[config.mk]
export PLATFORM = asap7
export DESIGN_NAME = routine_bus_sequencer
export DESIGN_NICKNAME = d
export VERILOG_FILES = /design/src/rtl/routine_bus_pkg.sv /design/src/rtl/routine_bus_unpack.sv /design/src/rtl/routine_bus_sequencer.sv
export SDC_FILE = /design/constraint.sdc
export NUM_CORES = 1
export LEC_CHECK = 0
export BUFFER_PORTS_ARGS = -buffer_cell BUFx2_ASAP7_75t_R
export CAP_MARGIN = 20
export CORE_UTILIZATION = 30
export CORNER = TC
export DETAILED_ROUTE_END_ITERATION = 8
export HOLD_SLACK_MARGIN = 3.0
export PLACE_DENSITY_LB_ADDON = 0.05
export SYNTH_ARGS = -nofsm -noshare
export SYNTH_HDL_FRONTEND = slang
export SYNTH_SLANG_ARGS = --single-unit
export TNS_END_PERCENT = 5
[constraint.sdc]
# times in ps, capacitances in fF
create_clock -name Clock -period 725 [get_ports Clock]
set_input_delay 108.75 -clock Clock [delete_from_list [all_inputs] [get_ports Clock]]
set_output_delay 108.75 -clock Clock [all_outputs]
set_load 1 [all_outputs]
[src/rtl/routine_bus_pkg.sv]
// Shared field map, widths and state encoding for the routine bus sequencer.
// Every routine block drives the same 47-bit bus layout described here.
package routine_bus_pkg;

    localparam int BUS_W      = 47;
    localparam int LED_W      = 18;
    localparam int HEX_W      = 7;
    localparam int NUM_SLOTS  = 4;
    localparam int CNT_W      = 8;

    localparam int SIGOUT_BIT = 46;
    localparam int LED_HI     = 45;
    localparam int LED_LO     = 28;
    localparam int HEX3_HI    = 27;
    localparam int HEX3_LO    = 21;
    localparam int HEX2_HI    = 20;
    localparam int HEX2_LO    = 14;
    localparam int HEX1_HI    = 13;
    localparam int HEX1_LO    = 7;
    localparam int HEX0_HI    = 6;
    localparam int HEX0_LO    = 0;

    localparam logic [HEX_W-1:0] HEX_BLANK = 7'h7F;

    typedef enum logic [1:0] {
        IDLE  = 2'd0,
        BLANK = 2'd1,
        RUN   = 2'd2
    } seq_state_t;

    // Only the selected routine is released from reset.
    function automatic logic [NUM_SLOTS-1:0] run_reset(
        input logic [1:0] sel
    );
        logic [NUM_SLOTS-1:0] mask;
        mask = '1;
        mask[sel] = 1'b0;
        return mask;
    endfunction

endpackage

[src/rtl/routine_bus_unpack.sv]
// Combinational split of one routine bus into its done flag,
// LED field and four seven-segment fields.
module routine_bus_unpack
    import routine_bus_pkg::*;
(
    input  logic [BUS_W-1:0] bus,
    output logic             done,
    output logic [LED_W-1:0] led,
    output logic [HEX_W-1:0] hex3,
    output logic [HEX_W-1:0] hex2,
    output logic [HEX_W-1:0] hex1,
    output logic [HEX_W-1:0] hex0
);

    assign done = bus[SIGOUT_BIT];
    assign led  = bus[LED_HI:LED_LO];
    assign hex3 = bus[HEX3_HI:HEX3_LO];
    assign hex2 = bus[HEX2_HI:HEX2_LO];
    assign hex1 = bus[HEX1_HI:HEX1_LO];
    assign hex0 = bus[HEX0_HI:HEX0_LO];

endmodule

[src/rtl/routine_bus_sequencer.sv]
// Rotates through the routine buses, counting done pulses per routine,
// blanking the display between routines and holding idle ones in reset.
module routine_bus_sequencer
    import routine_bus_pkg::*;
#(
    parameter int NUM_ROUTINES = 4,
    parameter int REPEATS      = 2,
    parameter int BLANK_CYCLES = 4
) (
    input  logic                 Clock,
    input  logic                 Reset,
    input  logic                 Enable,
    input  logic                 Advance,
    input  logic [BUS_W-1:0]     RoutineBus0,
    input  logic [BUS_W-1:0]     RoutineBus1,
    input  logic [BUS_W-1:0]     RoutineBus2,
    input  logic [BUS_W-1:0]     RoutineBus3,
    output logic [NUM_SLOTS-1:0] RoutineReset,
    output logic [1:0]           RoutineSel,
    output logic [LED_W-1:0]     LedOut,
    output logic [HEX_W-1:0]     Hex3,
    output logic [HEX_W-1:0]     Hex2,
    output logic [HEX_W-1:0]     Hex1,
    output logic [HEX_W-1:0]     Hex0,
    output logic                 SwitchPulse
);

    localparam logic [1:0]       LAST_SEL = 2'(NUM_ROUTINES - 1);
    localparam logic [CNT_W-1:0] REP_TC   = CNT_W'(REPEATS);
    localparam logic [CNT_W-1:0] BLK_TC   = CNT_W'(BLANK_CYCLES - 1);

    seq_state_t       state;
    logic [CNT_W-1:0] rep_cnt;
    logic [CNT_W-1:0] blk_cnt;
    logic             done_q;

    logic [BUS_W-1:0] mux_bus;
    logic             sel_done;
    logic [LED_W-1:0] sel_led;
    logic [HEX_W-1:0] sel_hex3;
    logic [HEX_W-1:0] sel_hex2;
    logic [HEX_W-1:0] sel_hex1;
    logic [HEX_W-1:0] sel_hex0;

    logic             done_edge;
    logic [CNT_W-1:0] rep_next;
    logic             go_next;
    logic [1:0]       next_sel;

    // Unpopulated slots read as an all-zero bus.
    always_comb begin
        mux_bus = '0;
        case (RoutineSel)
            2'd0: mux_bus = RoutineBus0;
            2'd1: if (NUM_ROUTINES > 1) mux_bus = RoutineBus1;
            2'd2: if (NUM_ROUTINES > 2) mux_bus = RoutineBus2;
            2'd3: if (NUM_ROUTINES > 3) mux_bus = RoutineBus3;
            default: mux_bus = '0;
        endcase
    end

    routine_bus_unpack u_unpack (
        .bus  (mux_bus),
        .done (sel_done),
        .led  (sel_led),
        .hex3 (sel_hex3),
        .hex2 (sel_hex2),
        .hex1 (sel_hex1),
        .hex0 (sel_hex0)
    );

    always_comb begin
        done_edge = sel_done & ~done_q;
        rep_next  = rep_cnt + CNT_W'(1);
        go_next   = Advance | (done_edge & (rep_next == REP_TC));
        next_sel  = (RoutineSel == LAST_SEL) ? 2'd0 : RoutineSel + 2'd1;
    end

    always_ff @(posedge Clock) begin
        if (Reset) begin
            state        <= IDLE;
            RoutineSel   <= 2'd0;
            RoutineReset <= '1;
            LedOut       <= '0;
            Hex3         <= HEX_BLANK;
            Hex2         <= HEX_BLANK;
            Hex1         <= HEX_BLANK;
            Hex0         <= HEX_BLANK;
            SwitchPulse  <= 1'b0;
            rep_cnt      <= '0;
            blk_cnt      <= '0;
            done_q       <= 1'b0;
        end else begin
            // Blank, all-in-reset outputs unless RUN overrides below.
            SwitchPulse  <= 1'b0;
            RoutineReset <= '1;
            LedOut       <= '0;
            Hex3         <= HEX_BLANK;
            Hex2         <= HEX_BLANK;
            Hex1         <= HEX_BLANK;
            Hex0         <= HEX_BLANK;
            if (!Enable) begin
                state   <= IDLE;
                rep_cnt <= '0;
                blk_cnt <= '0;
                done_q  <= 1'b0;
            end else begin
                unique case (state)
                    IDLE: begin
                        state   <= BLANK;
                        rep_cnt <= '0;
                        blk_cnt <= '0;
                        done_q  <= 1'b0;
                    end
                    BLANK: begin
                        rep_cnt <= '0;
                        done_q  <= 1'b0;
                        if (blk_cnt == BLK_TC) begin
                            state        <= RUN;
                            blk_cnt      <= '0;
                            RoutineReset <= run_reset(RoutineSel);
                        end else begin
                            blk_cnt <= blk_cnt + CNT_W'(1);
                        end
                    end
                    RUN: begin
                        if (go_next) begin
                            state       <= BLANK;
                            RoutineSel  <= next_sel;
                            SwitchPulse <= 1'b1;
                            rep_cnt     <= '0;
                            blk_cnt     <= '0;
                            done_q      <= 1'b0;
                        end else begin
                            RoutineReset <= run_reset(RoutineSel);
                            LedOut       <= sel_led;
                            Hex3         <= sel_hex3;
                            Hex2         <= sel_hex2;
                            Hex1         <= sel_hex1;
                            Hex0         <= sel_hex0;
                            done_q       <= sel_done;
                            if (done_edge) begin
                                rep_cnt <= rep_next;
                            end
                        end
                    end
                    default: begin
                        state <= IDLE;
                    end
                endcase
            end
        end
    end

endmodule
**Word level (Yosys, flattened, before mapping)**

Index checks and enable logic that the tools add are counted.
W data, S select, Z words.

- Bits in registers: 72
- Logic and storage cells: 66
- Output and inout port bits: 53
- Input bits: 192

- Reductions and logical operators: 13
- Add/subtract/negate cells: 3
- Equality and inequality tests: 10
- Bitwise gates (word level): 7
- Mux-type cells: 19
- Order comparisons: 2

Operators by type and width:

| kind | number |
|---|---|
| $pmux W47 S4 | 1 |
| $mux W8 | 4 |
| $pmux W8 S3 | 1 |
| $add A8 B1 Y8 const B | 2 |
| $eq A8 B2 Y1 const B | 2 |
| $pmux W8 S2 | 1 |
| $mux W4 | 2 |
| $pmux W4 S2 | 1 |
| $eq A2 B2 Y1 const B | 3 |
| $mux W2 | 3 |
| $pmux W2 S3 | 1 |
| $reduce_and A2 Y1 | 3 |
| $eq A2 B1 Y1 const B | 2 |
| $logic_not A2 Y1 | 2 |
| $ne A2 B2 Y1 const B | 2 |
| $not A4 Y4 | 1 |
| $reduce_or A2 Y1 | 2 |
| $reduce_or A4 Y1 | 1 |
| $lt A2 B3 Y1 const B | 1 |
| $mux W1 | 3 |
| $ne A3 B3 Y1 const B | 1 |
| $not A1 Y1 | 3 |
| $reduce_and A3 Y1 | 1 |
| $reduce_bool A3 Y1 | 1 |
| 9 further kinds | 10 |

**Longest topological paths before layout**

Gate-level depths: netlist of run 1.

- Depth after elaboration: 7
- Mapped depth: 9
- Gate-level depth less buffers: 6

**By module**

A second synthesis of run 1 with hierarchy kept.

- Cells, all modules: 672
- Area total of the unflattened synthesis: 74.081 um^2

By module, submodules not included:

| module | times used | area each (um^2) | cells an instance | sequential area each (um^2) |
|---|---|---|---|---|
| routine_bus_sequencer | 1 | 70.655 | 625 | 20.995 |
| routine_bus_unpack | 1 | 3.426 | 47 | 0.000 |

**Least setup slack after synthesis of run 1**

Ideal clock, no wire load.

- Path type: input port to flip-flop
- Start: input port RoutineBus0[46]
- End: register blk_cnt[6]
- Setup time: 6.8 ps
- Path buffers: 1
- Required time: 718.2 ps
- Path slack: 390.3 ps
- Data arrival time: 327.9 ps
- Stages on the path: 7
- Cells stage by stage: NAND2x1 -> OA211x2 -> OR3x1 -> OR4x1 -> OA211x2 -> BUFx2 -> OA211x2

- Longest elaborated chain between the ends: 6

Ends and longest elaborated chain:

| item | line | source |
|---|---|---|
| from (decl) | routine_bus_sequencer.sv:14 | `input logic [BUS_W-1:0] RoutineBus0,` |
| $pmux W47 S4 | routine_bus_sequencer.sv:53 | `case (RoutineSel)` |
| $and A1 B1 Y1 | routine_bus_sequencer.sv:73 | `done_edge = sel_done & ~done_q;` |
| $and A1 B1 Y1 | routine_bus_sequencer.sv:75 | `go_next = Advance \| (done_edge & (rep_next == REP_TC));` |
| $or A1 B1 Y1 | routine_bus_sequencer.sv:75 |  |
| $ne A2 B2 Y1 (no line) | -- |  |
| $reduce_and A2 Y1 (no line) | -- |  |
| to (signal assigned) | routine_bus_sequencer.sv:123 | `blk_cnt <= blk_cnt + CNT_W'(1);` |
| to (decl) | routine_bus_sequencer.sv:34 | `logic [CNT_W-1:0] blk_cnt;` |

No other way between the ends.
A chain may end at the register's enable or synchronous reset.

**Final worst setup path of run 1**

- Start: register RoutineSel[1]
- End: register Hex1[1]

- Longest elaborated chain between the ends: 6
- Elaborated cells on any way between the ends: 9
- Classes of those cells: eq/ne: 3; mux: 1; bitwise: 3; reduce/logical: 2

Ends and longest elaborated chain:

| item | line | source |
|---|---|---|
| from (decl) | routine_bus_sequencer.sv:19 | `output logic [1:0] RoutineSel,` |
| from (signal assigned) | routine_bus_sequencer.sv:129 | `RoutineSel <= next_sel;` |
| $eq A2 B2 Y1, or another cell as far along | routine_bus_sequencer.sv:53 |  |
| $pmux W47 S4 * | routine_bus_sequencer.sv:53 |  |
| $and A1 B1 Y1 | routine_bus_sequencer.sv:73 |  |
| $and A1 B1 Y1 | routine_bus_sequencer.sv:75 |  |
| $or A1 B1 Y1 | routine_bus_sequencer.sv:75 |  |
| $reduce_or A4 Y1 (no line) | -- |  |
| to (signal assigned) | routine_bus_sequencer.sv:139 | `Hex1 <= sel_hex1;` |
| to (decl) | routine_bus_sequencer.sv:23 | `output logic [HEX_W-1:0] Hex1,` |

Mark *: on every way between the ends. The rest lies on a longest branch, timed or not.

==> reports/results.tsv, run 1 <==
stage	metric	value	unit
clocking	H-Tree Depth	3	
critical_path	Critical path origin	RoutineSel[1]	
clocking	postcts setup bufs	0	
pwr	sequential share of power	50.0	%
cells_and_area	synthesis-to-finish area growth	29.5	%
critical_path	Worst path max stage delay	113	ps
placement	routability cong.	0.534	
global_routing	total track usage	7.63	%
cells_and_area	FILL cells	1222	
route	Routed WL per cell	1.97	um
floorplan	Die Span Y	16.9	um
critical_path	CP max-delay cell	DFFHQNx3	
worst_hold_path	Min-Delay Path Class	in -> reg	
timing	setup TNS	0	ps
placement	placed cell areas	84.9	sq um
timing	minimum clock period	461	ps
pwr	Clk pwr share	34.6	%
route	final WL	1.85	mm
floorplan	total die area	287	sq um
pwr	Peak VDD IR	1.15	mV
critical_path	Worst R2R Setup Slack	264	ps
critical_path	Worst R2R Start	RoutineSel[1]	
yosys	Async SR Flop Fraction	0	%
timing	PnR worst setup slack	264	ps
global_routing	largest net degree at the start of global routing	117	
pwr	combinational power share	15.3	%
route	Via Count	5828	
route	drt first-iter violations	126	
placement	DP Wirelength	1.42	mm
cells_and_area	post-layout net count	1016	
global_routing	remaining global-route overflow	0	
yosys	Gate Count Post-Synth	605	
floorplan	Die W	16.9	um
critical_path	CP Class	reg -> reg	
critical_path	Crit path max-delay family	simple AND/OR/NAND/NOR gates	
global_routing	first-pass GRT wire length	2.80	mm
route	via density per instance	6.21	
yosys	syn nets	797	
route	Final ANT Viol Nets	0	
global_routing	vias in the first global route	6053	
floorplan	Rows	55	
clocking	Clock transition at path regs	23	ps
floorplan	Initial Util	30.2	%
clocking	Clock Latency Late Sink	63	ps
pwr	Power Internal	180	uW
cells_and_area	design area	86.7	sq um
clocking	Clock Path Buffers	2	
yosys	Post-synth top flop	DFFHQNx1	
route	drt pass-1 iters	4	
yosys	average cell area after synthesis	0.111	sq um
timing	Final Hold Viols	0	
timing	final setup fails	0	
yosys	synthesis-stage register bit count	72	
yosys	Seq/Total Area, Yosys	31.4	%
placement	placed insts	923	
timing	fmax	2.17	GHz
timing	Layout Skew	3.80	ps
critical_path	CP Cell Sequence	NAND2x1 -> OA211x2 -> OR3x1 -> OA31x2 -> AND3x1 -> BUFx6f -> OAI21x1	
critical_path	CP max FO	42	
critical_path	WP buf/inv	1	
pwr	Psw	54.0	uW
critical_path	Crit path required time	784	ps
critical_path	Setup crit end kind	flip-flop	
clocking	Hold Buf Count CTS	0	
critical_path	worst setup path end	Hex1[1]	
clocking	post-CTS sizing	0	
clocking	Num Clock Sinks	72	
timing	final worst-path cycle share	63.6	%
critical_path	critical path depth	7	
yosys	count leader, synth	INVx1	
yosys	Yosys cell types	26	
yosys	Syn. warnings	1	
pwr	Sw Share	23.1	%
critical_path	CP arrival	520	ps
pwr	Pwr per Cell Area	2700	nW/um^2
clocking	CTS tree	built	
clocking	total CTS buffers	9	
timing	Max transition margin	10.0	%
placement	Setup WS pre-CTS	269	ps
yosys	area fraction of the dominant cell type after synthesis	31.4	%
status	status	finished clean	
yosys	Synth Cell Area	66.9	sq um
timing	Max Slew Vio Count	0	
pwr	Pleak	0.0788	uW
timing	unrepaired setup endpoints after global routing	false	
cells_and_area	share of cells above drive strength 1	51.1	%
timing	worst slew pin tran	288	ps
critical_path	CP Launch Type	flip-flop	
clocking	Root Driver	BUFx4	
yosys	leading area contributor after synthesis	DFFHQNx1	
cells_and_area	antenna diode count	0	
floorplan	# IOs	245	
floorplan	Core Footprint	221	sq um
flow_run	Max-Cap Viols	0	
placement	Port Buf Inserts	244	
critical_path	R2R Path End	Hex1[1]	
yosys	Area contributors post-synth	DFFHQNx1 31%, OA211x2 14%, NAND2x1 8.4%, INVx1 8.3%, OAI21x1 6.3%	
route	# DRC	0	
yosys	most frequent cells after synthesis	127 x INVx1, 83 x OA211x2, 72 x DFFHQNx1, 64 x NAND2x1, 46 x AO21x1	
cells_and_area	Final Non-Filler Cells	939	
critical_path	worst reg-to-reg path cell count	7	
==> worst min-delay path by stage <==
stage | from | to | depth (start not counted)
3_3_place_gp | rep_cnt[2] | rep_cnt[2] | 2
4_1_cts | Reset | RoutineSel[1] | 3
2_1_floorplan | rep_cnt[2] | rep_cnt[2] | 2
5_1_grt | Reset | RoutineSel[1] | 3
6_report | Reset | RoutineSel[1] | 3
3_5_place_dp | rep_cnt[2] | rep_cnt[2] | 2
==> stage by stage <==
stage	power [uW]	hold slack (ps)	utilization, %
6_report	234	77.3	39.2
5_1_grt	242	74.4	39.2
4_1_cts	237	74.9	39.2
3_5_place_dp	158	77.0	38.4
3_3_place_gp	158	75.2	38.4
2_1_floorplan	138	71.6	-
==> area by class of cell <==
class | instances | area (sq um) | share of cell area, %
timing repair buffer | 249 | 18.3 | 21.2
inverter | 127 | 5.55 | 6.41
tap | 110 | 3.21 | 3.70
clock inverter | 1 | 0.0729 | 0.0841
multi-input combinational | 365 | 36.8 | 42.5
sequential | 72 | 21.0 | 24.3
clock buffer | 15 | 1.66 | 1.92
==> power by group through the flow <==
| stage | clock, uW | combinational (uW) | sequential (uW) |
|---|---|---|---|
| 2_1_floorplan | 0 | 16.4 | 122 |
| 3_3_place_gp | 0 | 36.1 | 122 |
| 3_5_place_dp | 0 | 36.0 | 122 |
| 4_1_cts | 83.7 | 36.1 | 117 |
| 5_1_grt | 86.7 | 37.9 | 117 |
| 6_report | 81.0 | 35.9 | 117 |
==> worst reg2reg max path, stage by stage, from the launching register on <==
cell and delay (ps):
DFFHQNx3 113, NAND2x1 41, OA211x2 37, OR3x1 25, OA31x2 39, AND3x1 109
BUFx6f 64, OAI21x1 30
==> per-layer routing <==
metal	part of all wire, %	global-route usage, %	wire, um	vias to the layer above
M1	-	-	-	2426
M2	39	16.2	719	2883
M3	43	14.7	796	380
M4	10	3.27	186	135
M5	7.9	3.29	147	2
M6	0	0	0	2
M7	0	0	0	-
==> cells by family (layout without fill, tap and decap cells) <==
family	count (synthesis)	in the layout	synth area share, %
AOI/OAI and AO/OA	176	176	29.3
DFF	72	72	31.4
xor gates and xnor gates	2	2	0.479
and+or+nand+nor	187	187	25.3
buffers and inverters	168	392	13.6
==> registers in the layout, indices dropped and copies added, names as in the netlist <==
register,cells
Hex0,7
Hex1,7
Hex2,7
Hex3,7
LedOut,18
RoutineReset,4
RoutineSel,2
SwitchPulse,1
blk_cnt,8
done_q,1
rep_cnt,8
state,2
==> cell usage in the layout, fill, tap and decap left out <==
cell	synthesis	layout
OR4x1	11	11
BUFx10	0	1
DFFHQNx3	0	1
AOI21x1	3	3
NAND3x1	2	2
OAI21x1	36	36
AO31x2	1	1
BUFx4f	0	4
BUFx4	0	9
XOR2x2	1	1
INVx1	127	127
OR5x1	5	5
NOR2x1	11	11
AND2x2	43	43
OR3x1	11	11
BUFx6f	5	2
OA211x2	83	83
AND3x1	11	11
BUFx2	35	245
XNOR2x2	1	1
BUFx3	0	3
INVx3	0	1
OA21x2	3	3
AND5x1	1	1
DFFHQNx1	72	71
AO21x1	46	46
AND4x1	5	5
NAND2x1	64	64
OA31x2	3	3
AO22x1	1	1
OR2x2	23	23
No activity file was read; power rests on OpenSTA's default activity.
==> run 2: changes to the inputs <==
==> constraint.sdc (replaced) <==
# times in ps, capacitances in fF
create_clock -name Clock -period 370 [get_ports Clock]
set_input_delay 55.5 -clock Clock [delete_from_list [all_inputs] [get_ports Clock]]
set_output_delay 55.5 -clock Clock [all_outputs]
set_load 1 [all_outputs]
==> reports/results.tsv, run 2 (synthesized netlist as in run 1, its figures left out) <==
stage	metric	value	unit	change
floorplan	Die Span Y	16.9	um	unchanged
cells_and_area	antenna diode count	0		unchanged
timing	final setup fails	0		unchanged
worst_hold_path	Min-Delay Path Class	in -> reg		
cells_and_area	FILL cells	1227		+0.41%
placement	Port Buf Inserts	244		unchanged
cells_and_area	Final Non-Filler Cells	946		+0.75%
floorplan	total die area	287	sq um	unchanged
worst_hold_path	hold path cells	3		unchanged
flow_run	Max-Cap Viols	0		unchanged
cells_and_area	max reg flops	18		unchanged
global_routing	vias in the first global route	6095		+0.69%
route	Routed WL per cell	1.96	um	-0.58%
global_routing	first-pass GRT wire length	2.82	mm	+0.61%
status	status	finished clean		
worst_hold_path	hold path start	Reset		
critical_path	Setup crit end kind	flip-flop		
floorplan	Die W	16.9	um	unchanged
cells_and_area	Multi-input gate area	36.8	sq um	unchanged
critical_path	CP max FO	105		+150%
critical_path	Worst R2R Start	RoutineSel[1]		
clocking	total CTS buffers	9		unchanged
pwr	Peak VDD IR	2.04	mV	+77%
cells_and_area	largest registers	LedOut: 18 flops, blk_cnt: 8 flops, rep_cnt: 8 flops		
floorplan	Rows	55		unchanged
clocking	Hold Buf Count CTS	0		unchanged
cells_and_area	post-layout util	39.6	%	+0.45 points
route	final WL	1.85	mm	+0.16%
route	Via Count	5926		+1.7%
floorplan	# IOs	245		unchanged
cells_and_area	largest reg by FF count	LedOut		
global_routing	total track usage	7.69	%	+0.057 points
route	M2 WL	735	um	+2.2%
placement	DP Wirelength	1.43	mm	+0.69%
floorplan	Initial Util	30.2	%	unchanged
clocking	CTS tree	built		
placement	placed insts	931		+0.87%
worst_hold_path	WHS Endpoint	RoutineSel[1]		
cells_and_area	commonest non-fill, non-tap cell in the layout	BUFx2		
route	DR WL M3	790	um	-0.75%
timing	Layout Skew	3.46	ps	-0.342 ps
clocking	Clock Path Buffers	2		unchanged
timing	Final Hold Viols	0		unchanged
global_routing	largest net degree at the start of global routing	106		-9.4%
timing	minimum hold slack	29.2	ps	-48.1 ps
route	M4 wire len	180	um	-3.2%
critical_path	R2R Path End	Hex3[3]		
floorplan	Core Footprint	221	sq um	unchanged
critical_path	CP arrival	400	ps	-119 ps
placement	routability cong.	0.536		+0.37%
timing	final worst-path cycle share	93.0	%	+29 points
timing	Max Slew Vio Count	0		unchanged
timing	PnR worst setup slack	26.0	ps	-238 ps
route	Final ANT Viol Nets	0		unchanged
critical_path	worst reg-to-reg path cell count	5		-2
cells_and_area	share of cells above drive strength 1	51.6	%	+0.41 points
clocking	Clock Latency Late Sink	63	ps	about the same
cells_and_area	synthesis-to-finish area growth	31.0	%	
pwr	Pwr per Cell Area	5460	nW/um^2	+100%
critical_path	Crit path required time	426	ps	-358 ps
clocking	Root Driver	BUFx4		
cells_and_area	Storage cell area	21.0	sq um	unchanged
route	drt pass-1 iters	3		-1
pwr	Pleak	0.0811	uW	+2.9%
global_routing	remaining global-route overflow	0		unchanged
timing	worst slew pin tran	270	ps	-17.4 ps
clocking	Clock transition at path regs	22	ps	about the same
timing	fmax	2.91	GHz	+34%
route	# DRC	0		unchanged
route	drt first-iter violations	100		-21%
cells_and_area	commonest cells after routing, fill and taps aside	244 x BUFx2, 127 x INVx1, 83 x OA211x2		
clocking	postcts setup bufs	0		unchanged
clocking	H-Tree Depth	3		unchanged
cells_and_area	post-layout net count	1024		+0.79%
clocking	post-CTS sizing	0		unchanged
clocking	Num Clock Sinks	72		unchanged
placement	Setup WS pre-CTS	32.0	ps	-237 ps
critical_path	CP Class	reg -> reg		
timing	Max transition margin	15.5	%	+5.4 points
timing	minimum clock period	344	ps	-117 ps
timing	setup TNS	0	ps	unchanged
critical_path	Worst R2R Setup Slack	26	ps	-238 ps
route	via density per instance	6.26		+0.93%
timing	unrepaired setup endpoints after global routing	false		
critical_path	CP Launch Type	flip-flop		
[run 2: metal layers]
| layer | global-route usage [%] | share of wire [%] | up-vias |
|---|---|---|---|
| M1 | - | - | 2441 |
| M2 | 16.5 | 40 | 2978 |
| M3 | 14.4 | 43 | 351 |
| M4 | 3.27 | 9.7 | 148 |
| M5 | 3.76 | 7.9 | 4 |
| M6 | 0 | 0 | 4 |
| M7 | 0 | 0 | - |
[run 2: worst max path at each step]
| stage | startpoint | endpoint | slack (ps) | cells after the start |
|---|---|---|---|---|
| floorplan | rep_cnt[1] | LedOut[16] | 36 | 8 |
| global placement | RoutineSel[1] | LedOut[2] | 38 | 7 |
| detailed placement | RoutineSel[1] | LedOut[11] | 32 | 7 |
| CTS | RoutineSel[1] | RoutineSel[1] | 25 | 4 |
| global route | RoutineSel[1] | RoutineSel[1] | 14 | 4 |
| finish | RoutineSel[1] | Hex3[3] | 26 | 5 |
[run 2: worst max-delay path, stage by stage (launching register included)]
cell and delay, ps:
DFFHQNx3 95, BUFx3 38, BUFx6f 33, NAND2x1 47, OA211x2 36, OAI21x1 10
[run 2: area by class of cell]
| cell class | instances | share of cell area [%] |
|---|---|---|
| Multi-Input combinational cell | 365 | 42.0 |
| Sequential cell | 72 | 24.0 |
| Timing Repair Buffer | 257 | 21.8 |
| Inverter | 127 | 6.34 |
| Tap cell | 110 | 3.66 |
| Clock buffer | 15 | 2.25 |
[run 2: report_power, final]
part,switching [uW],leakage (uW),internal (uW)
Combinational,24.8,0.0629,45.8
Sequential,0.624,0.0156,229
Clock,80.1,0.00258,98.5
[run 2: through the flow]
stage	area (sq um)	power, uW
3_3_place_gp	85.7	310
4_1_cts	87.7	485
2_1_floorplan	66.9	271
6_report	87.7	479
5_1_grt	87.7	494
3_5_place_dp	85.7	310
==> run 3: changes to the inputs <==
--- a/config.mk
+++ b/config.mk
@@ -5,6 +5,7 @@
 export SDC_FILE = /design/constraint.sdc
 export NUM_CORES = 1
 export LEC_CHECK = 0
+export ABC_AREA = 1
 export BUFFER_PORTS_ARGS = -buffer_cell BUFx2_ASAP7_75t_R
 export CAP_MARGIN = 20
 export CORE_UTILIZATION = 30
==> reports/results.tsv, run 3 <==
stage	metric	value	unit	change
global_routing	remaining global-route overflow	0		unchanged
status	status	finished clean		
timing	Layout Skew	4.19	ps	+0.734 ps
route	drt pass-1 iters	4		+1
placement	placed cell areas	78.7	sq um	-8.1%
floorplan	Core Footprint	193	sq um	-13%
cells_and_area	synthesis-to-finish area growth	34.2	%	
placement	Port Buf Inserts	244		unchanged
critical_path	CP arrival	393	ps	-8 ps
timing	fmax	3.00	GHz	+3.1%
yosys	syn nets	651		-18%
pwr	Pwr per Cell Area	5260	nW/um^2	-3.6%
yosys	Async SR Flop Fraction	0	%	unchanged
route	Routed WL per cell	2.30	um	+17%
worst_hold_path	Min-Delay Path Class	in -> reg		
pwr	Clk pwr share	32.4	%	-4.9 points
floorplan	Die Span Y	16.1	um	-4.9%
global_routing	largest net degree at the start of global routing	49		-54%
floorplan	Rows	51		-7.3%
cells_and_area	FILL cells	1043		-15%
route	via density per instance	6.63		+5.8%
yosys	Syn. warnings	1		unchanged
placement	DP Wirelength	1.44	mm	+0.78%
clocking	Clock transition at path regs	24	ps	+2 ps
yosys	Yosys cell types	35		+35%
route	final WL	1.83	mm	-1.0%
pwr	Peak VDD IR	2.04	mV	-0.29%
cells_and_area	largest registers	LedOut: 18 flops, blk_cnt: 8 flops, rep_cnt: 8 flops		
clocking	H-Tree Depth	3		unchanged
yosys	leading area contributor after synthesis	DFFHQNx1		
floorplan	Initial Util	30.9	%	+0.67 points
timing	final worst-path cycle share	90.2	%	-2.8 points
global_routing	first-pass GRT wire length	2.76	mm	-1.9%
clocking	CTS tree	built		
cells_and_area	largest reg by FF count	LedOut		
cells_and_area	post-layout net count	885		-14%
placement	placed insts	783		-16%
yosys	Synth Cell Area	59.7	sq um	-11%
clocking	Hold Buf Count CTS	1		+1
critical_path	Setup crit end kind	flip-flop		
cells_and_area	commonest cells after routing, fill and taps aside	246 x BUFx2, 75 x INVx1, 72 x DFFHQNx1		
floorplan	# IOs	245		unchanged
cells_and_area	share of cells above drive strength 1	45.1	%	-6.5 points
clocking	Clock Latency Late Sink	63	ps	about the same
timing	setup TNS	0	ps	unchanged
cells_and_area	design area	80.2	sq um	-8.5%
yosys	Area contributors post-synth	DFFHQNx1 35%, AO221x1 9.8%, AO22x1 8.6%, INVx1 5.5%, OR3x1 3.8%		
yosys	average cell area after synthesis	0.130	sq um	+18%
timing	Final Hold Viols	0		unchanged
pwr	Pleak	0.0690	uW	-15%
pwr	Sw Share	24.7	%	+2.7 points
yosys	most frequent cells after synthesis	75 x INVx1, 72 x DFFHQNx1, 40 x AO221x1, 39 x AO22x1, 26 x OR3x1		
route	drt first-iter violations	130		+30%
critical_path	Crit path required time	429	ps	+3 ps
global_routing	total track usage	8.45	%	+0.76 points
cells_and_area	max reg flops	18		unchanged
floorplan	Die W	16.1	um	-4.9%
yosys	Post-synth top flop	DFFHQNx1		
timing	worst slew pin tran	120	ps	-150 ps
clocking	postcts setup bufs	0		unchanged
yosys	area fraction of the dominant cell type after synthesis	35.1	%	+3.8 points
timing	final setup fails	0		unchanged
cells_and_area	commonest non-fill, non-tap cell in the layout	BUFx2		
pwr	Power Internal	318	uW	-15%
clocking	Root Driver	BUFx4		
yosys	Gate Count Post-Synth	459		-24%
pwr	combinational power share	13.3	%	-1.5 points
route	# DRC	0		unchanged
flow_run	Max-Cap Viols	0		unchanged
timing	Max transition margin	62.4	%	+47 points
clocking	Clock Path Buffers	2		unchanged
yosys	count leader, synth	INVx1		
floorplan	total die area	260	sq um	-9.5%
clocking	total CTS buffers	9		unchanged
pwr	sequential share of power	54.3	%	+6.4 points
yosys	Seq/Total Area, Yosys	35.1	%	+3.8 points
global_routing	vias in the first global route	5226		-14%
clocking	Num Clock Sinks	72		unchanged
timing	Max Slew Vio Count	0		unchanged
route	Via Count	5295		-11%
pwr	Psw	104	uW	-1.1%
cells_and_area	antenna diode count	0		unchanged
cells_and_area	Final Non-Filler Cells	799		-16%
critical_path	CP Class	reg -> reg		
critical_path	CP Launch Type	flip-flop		
clocking	post-CTS sizing	0		unchanged
yosys	synthesis-stage register bit count	72		unchanged
route	Final ANT Viol Nets	0		unchanged
timing	unrepaired setup endpoints after global routing	false		
critical_path	CP max FO	30		-71%
placement	routability cong.	0.564		+5.2%
timing	minimum clock period	334	ps	-10.4 ps
run 3: changes by cell type in the layout (fill, tap and decap cells not counted), sizes merged, moves of 23 or more:
cell and delta:
OR3 +23, AO21 -27, AND2 -29, OA211 -82
AO221 +40, OR2 -23, NAND2 -36, INV -43
AO22 +38, OAI21 -29
run 3: cell families (layout without fill, tap and decap cells):
| logic type | after synthesis | after routing | synth area share (%) |
|---|---|---|---|
| simple gates | 130 | 130 | 21.3 |
| xor+xnor | 8 | 8 | 2.17 |
| compound gates | 138 | 138 | 30.6 |
| flops | 72 | 72 | 35.1 |
| buf+inv | 111 | 349 | 10.8 |
run 3: worst max-delay path, stage by stage (launching register included):
cell and delay [ps]:
DFFHQNx1 93, INVx4 27, NAND2x2 20, NOR2x1 14, NOR2x1 16, AOI21x1 16
NAND3x1 15, OAI21x1 36, BUFx6f 42, OR3x2 41
run 3: through the flow:
step                util, %  setup slack, ps  hold WS [ps]  power (uW)
detailed placement     40.7             37.7          67.8         295
floorplan                 -             79.2          50.2         259
global placement       40.7             45.4          68.3         295
finish                 41.5             36.4          17.8         422
global route           41.5             21.5          14.2         435
CTS                    41.5             38.3          14.9         427
run 3: layout make-up:
class	count	area [sq um]	area share, %
Tap cell	102	2.97	3.71
Clock inverter	5	0.408	0.509
Inverter	79	3.57	4.45
Multi-Input combinational cell	276	32.3	40.3
Sequential cell	72	21.0	26.2
Clock buffer	10	0.991	1.24
Timing Repair Buffer	255	19.0	23.7
run 3: power groups by stage:
stage / Clock, uW / Sequential [uW] / Combinational, uW
3_3_place_gp: 0 / 239 / 55.7
5_1_grt: 147 / 229 / 58.8
2_1_floorplan: 0 / 239 / 20.1
6_report: 137 / 229 / 56.1
3_5_place_dp: 0 / 239 / 55.8
4_1_cts: 141 / 229 / 56.3
run 3: worst paths after layout:
path	from	endpoint	slack, ps	cells after the start
max reg2reg	RoutineSel[1]	Hex3[1]	36	9
max	RoutineSel[1]	Hex3[1]	36	9
min reg2reg	rep_cnt[6]	rep_cnt[6]	68	1
min	Reset	RoutineSel[1]	18	3
run 3: layer usage:
metal | up-vias | GRT usage, % | wire length [um]
M2 | 2680 | 16.9 | 661
M5 | 0 | 6.04 | 222
M7 | - | 0 | 0
M1 | 2085 | - | -
M6 | 0 | 0 | 0
M4 | 172 | 3.76 | 171
M3 | 358 | 15.2 | 779
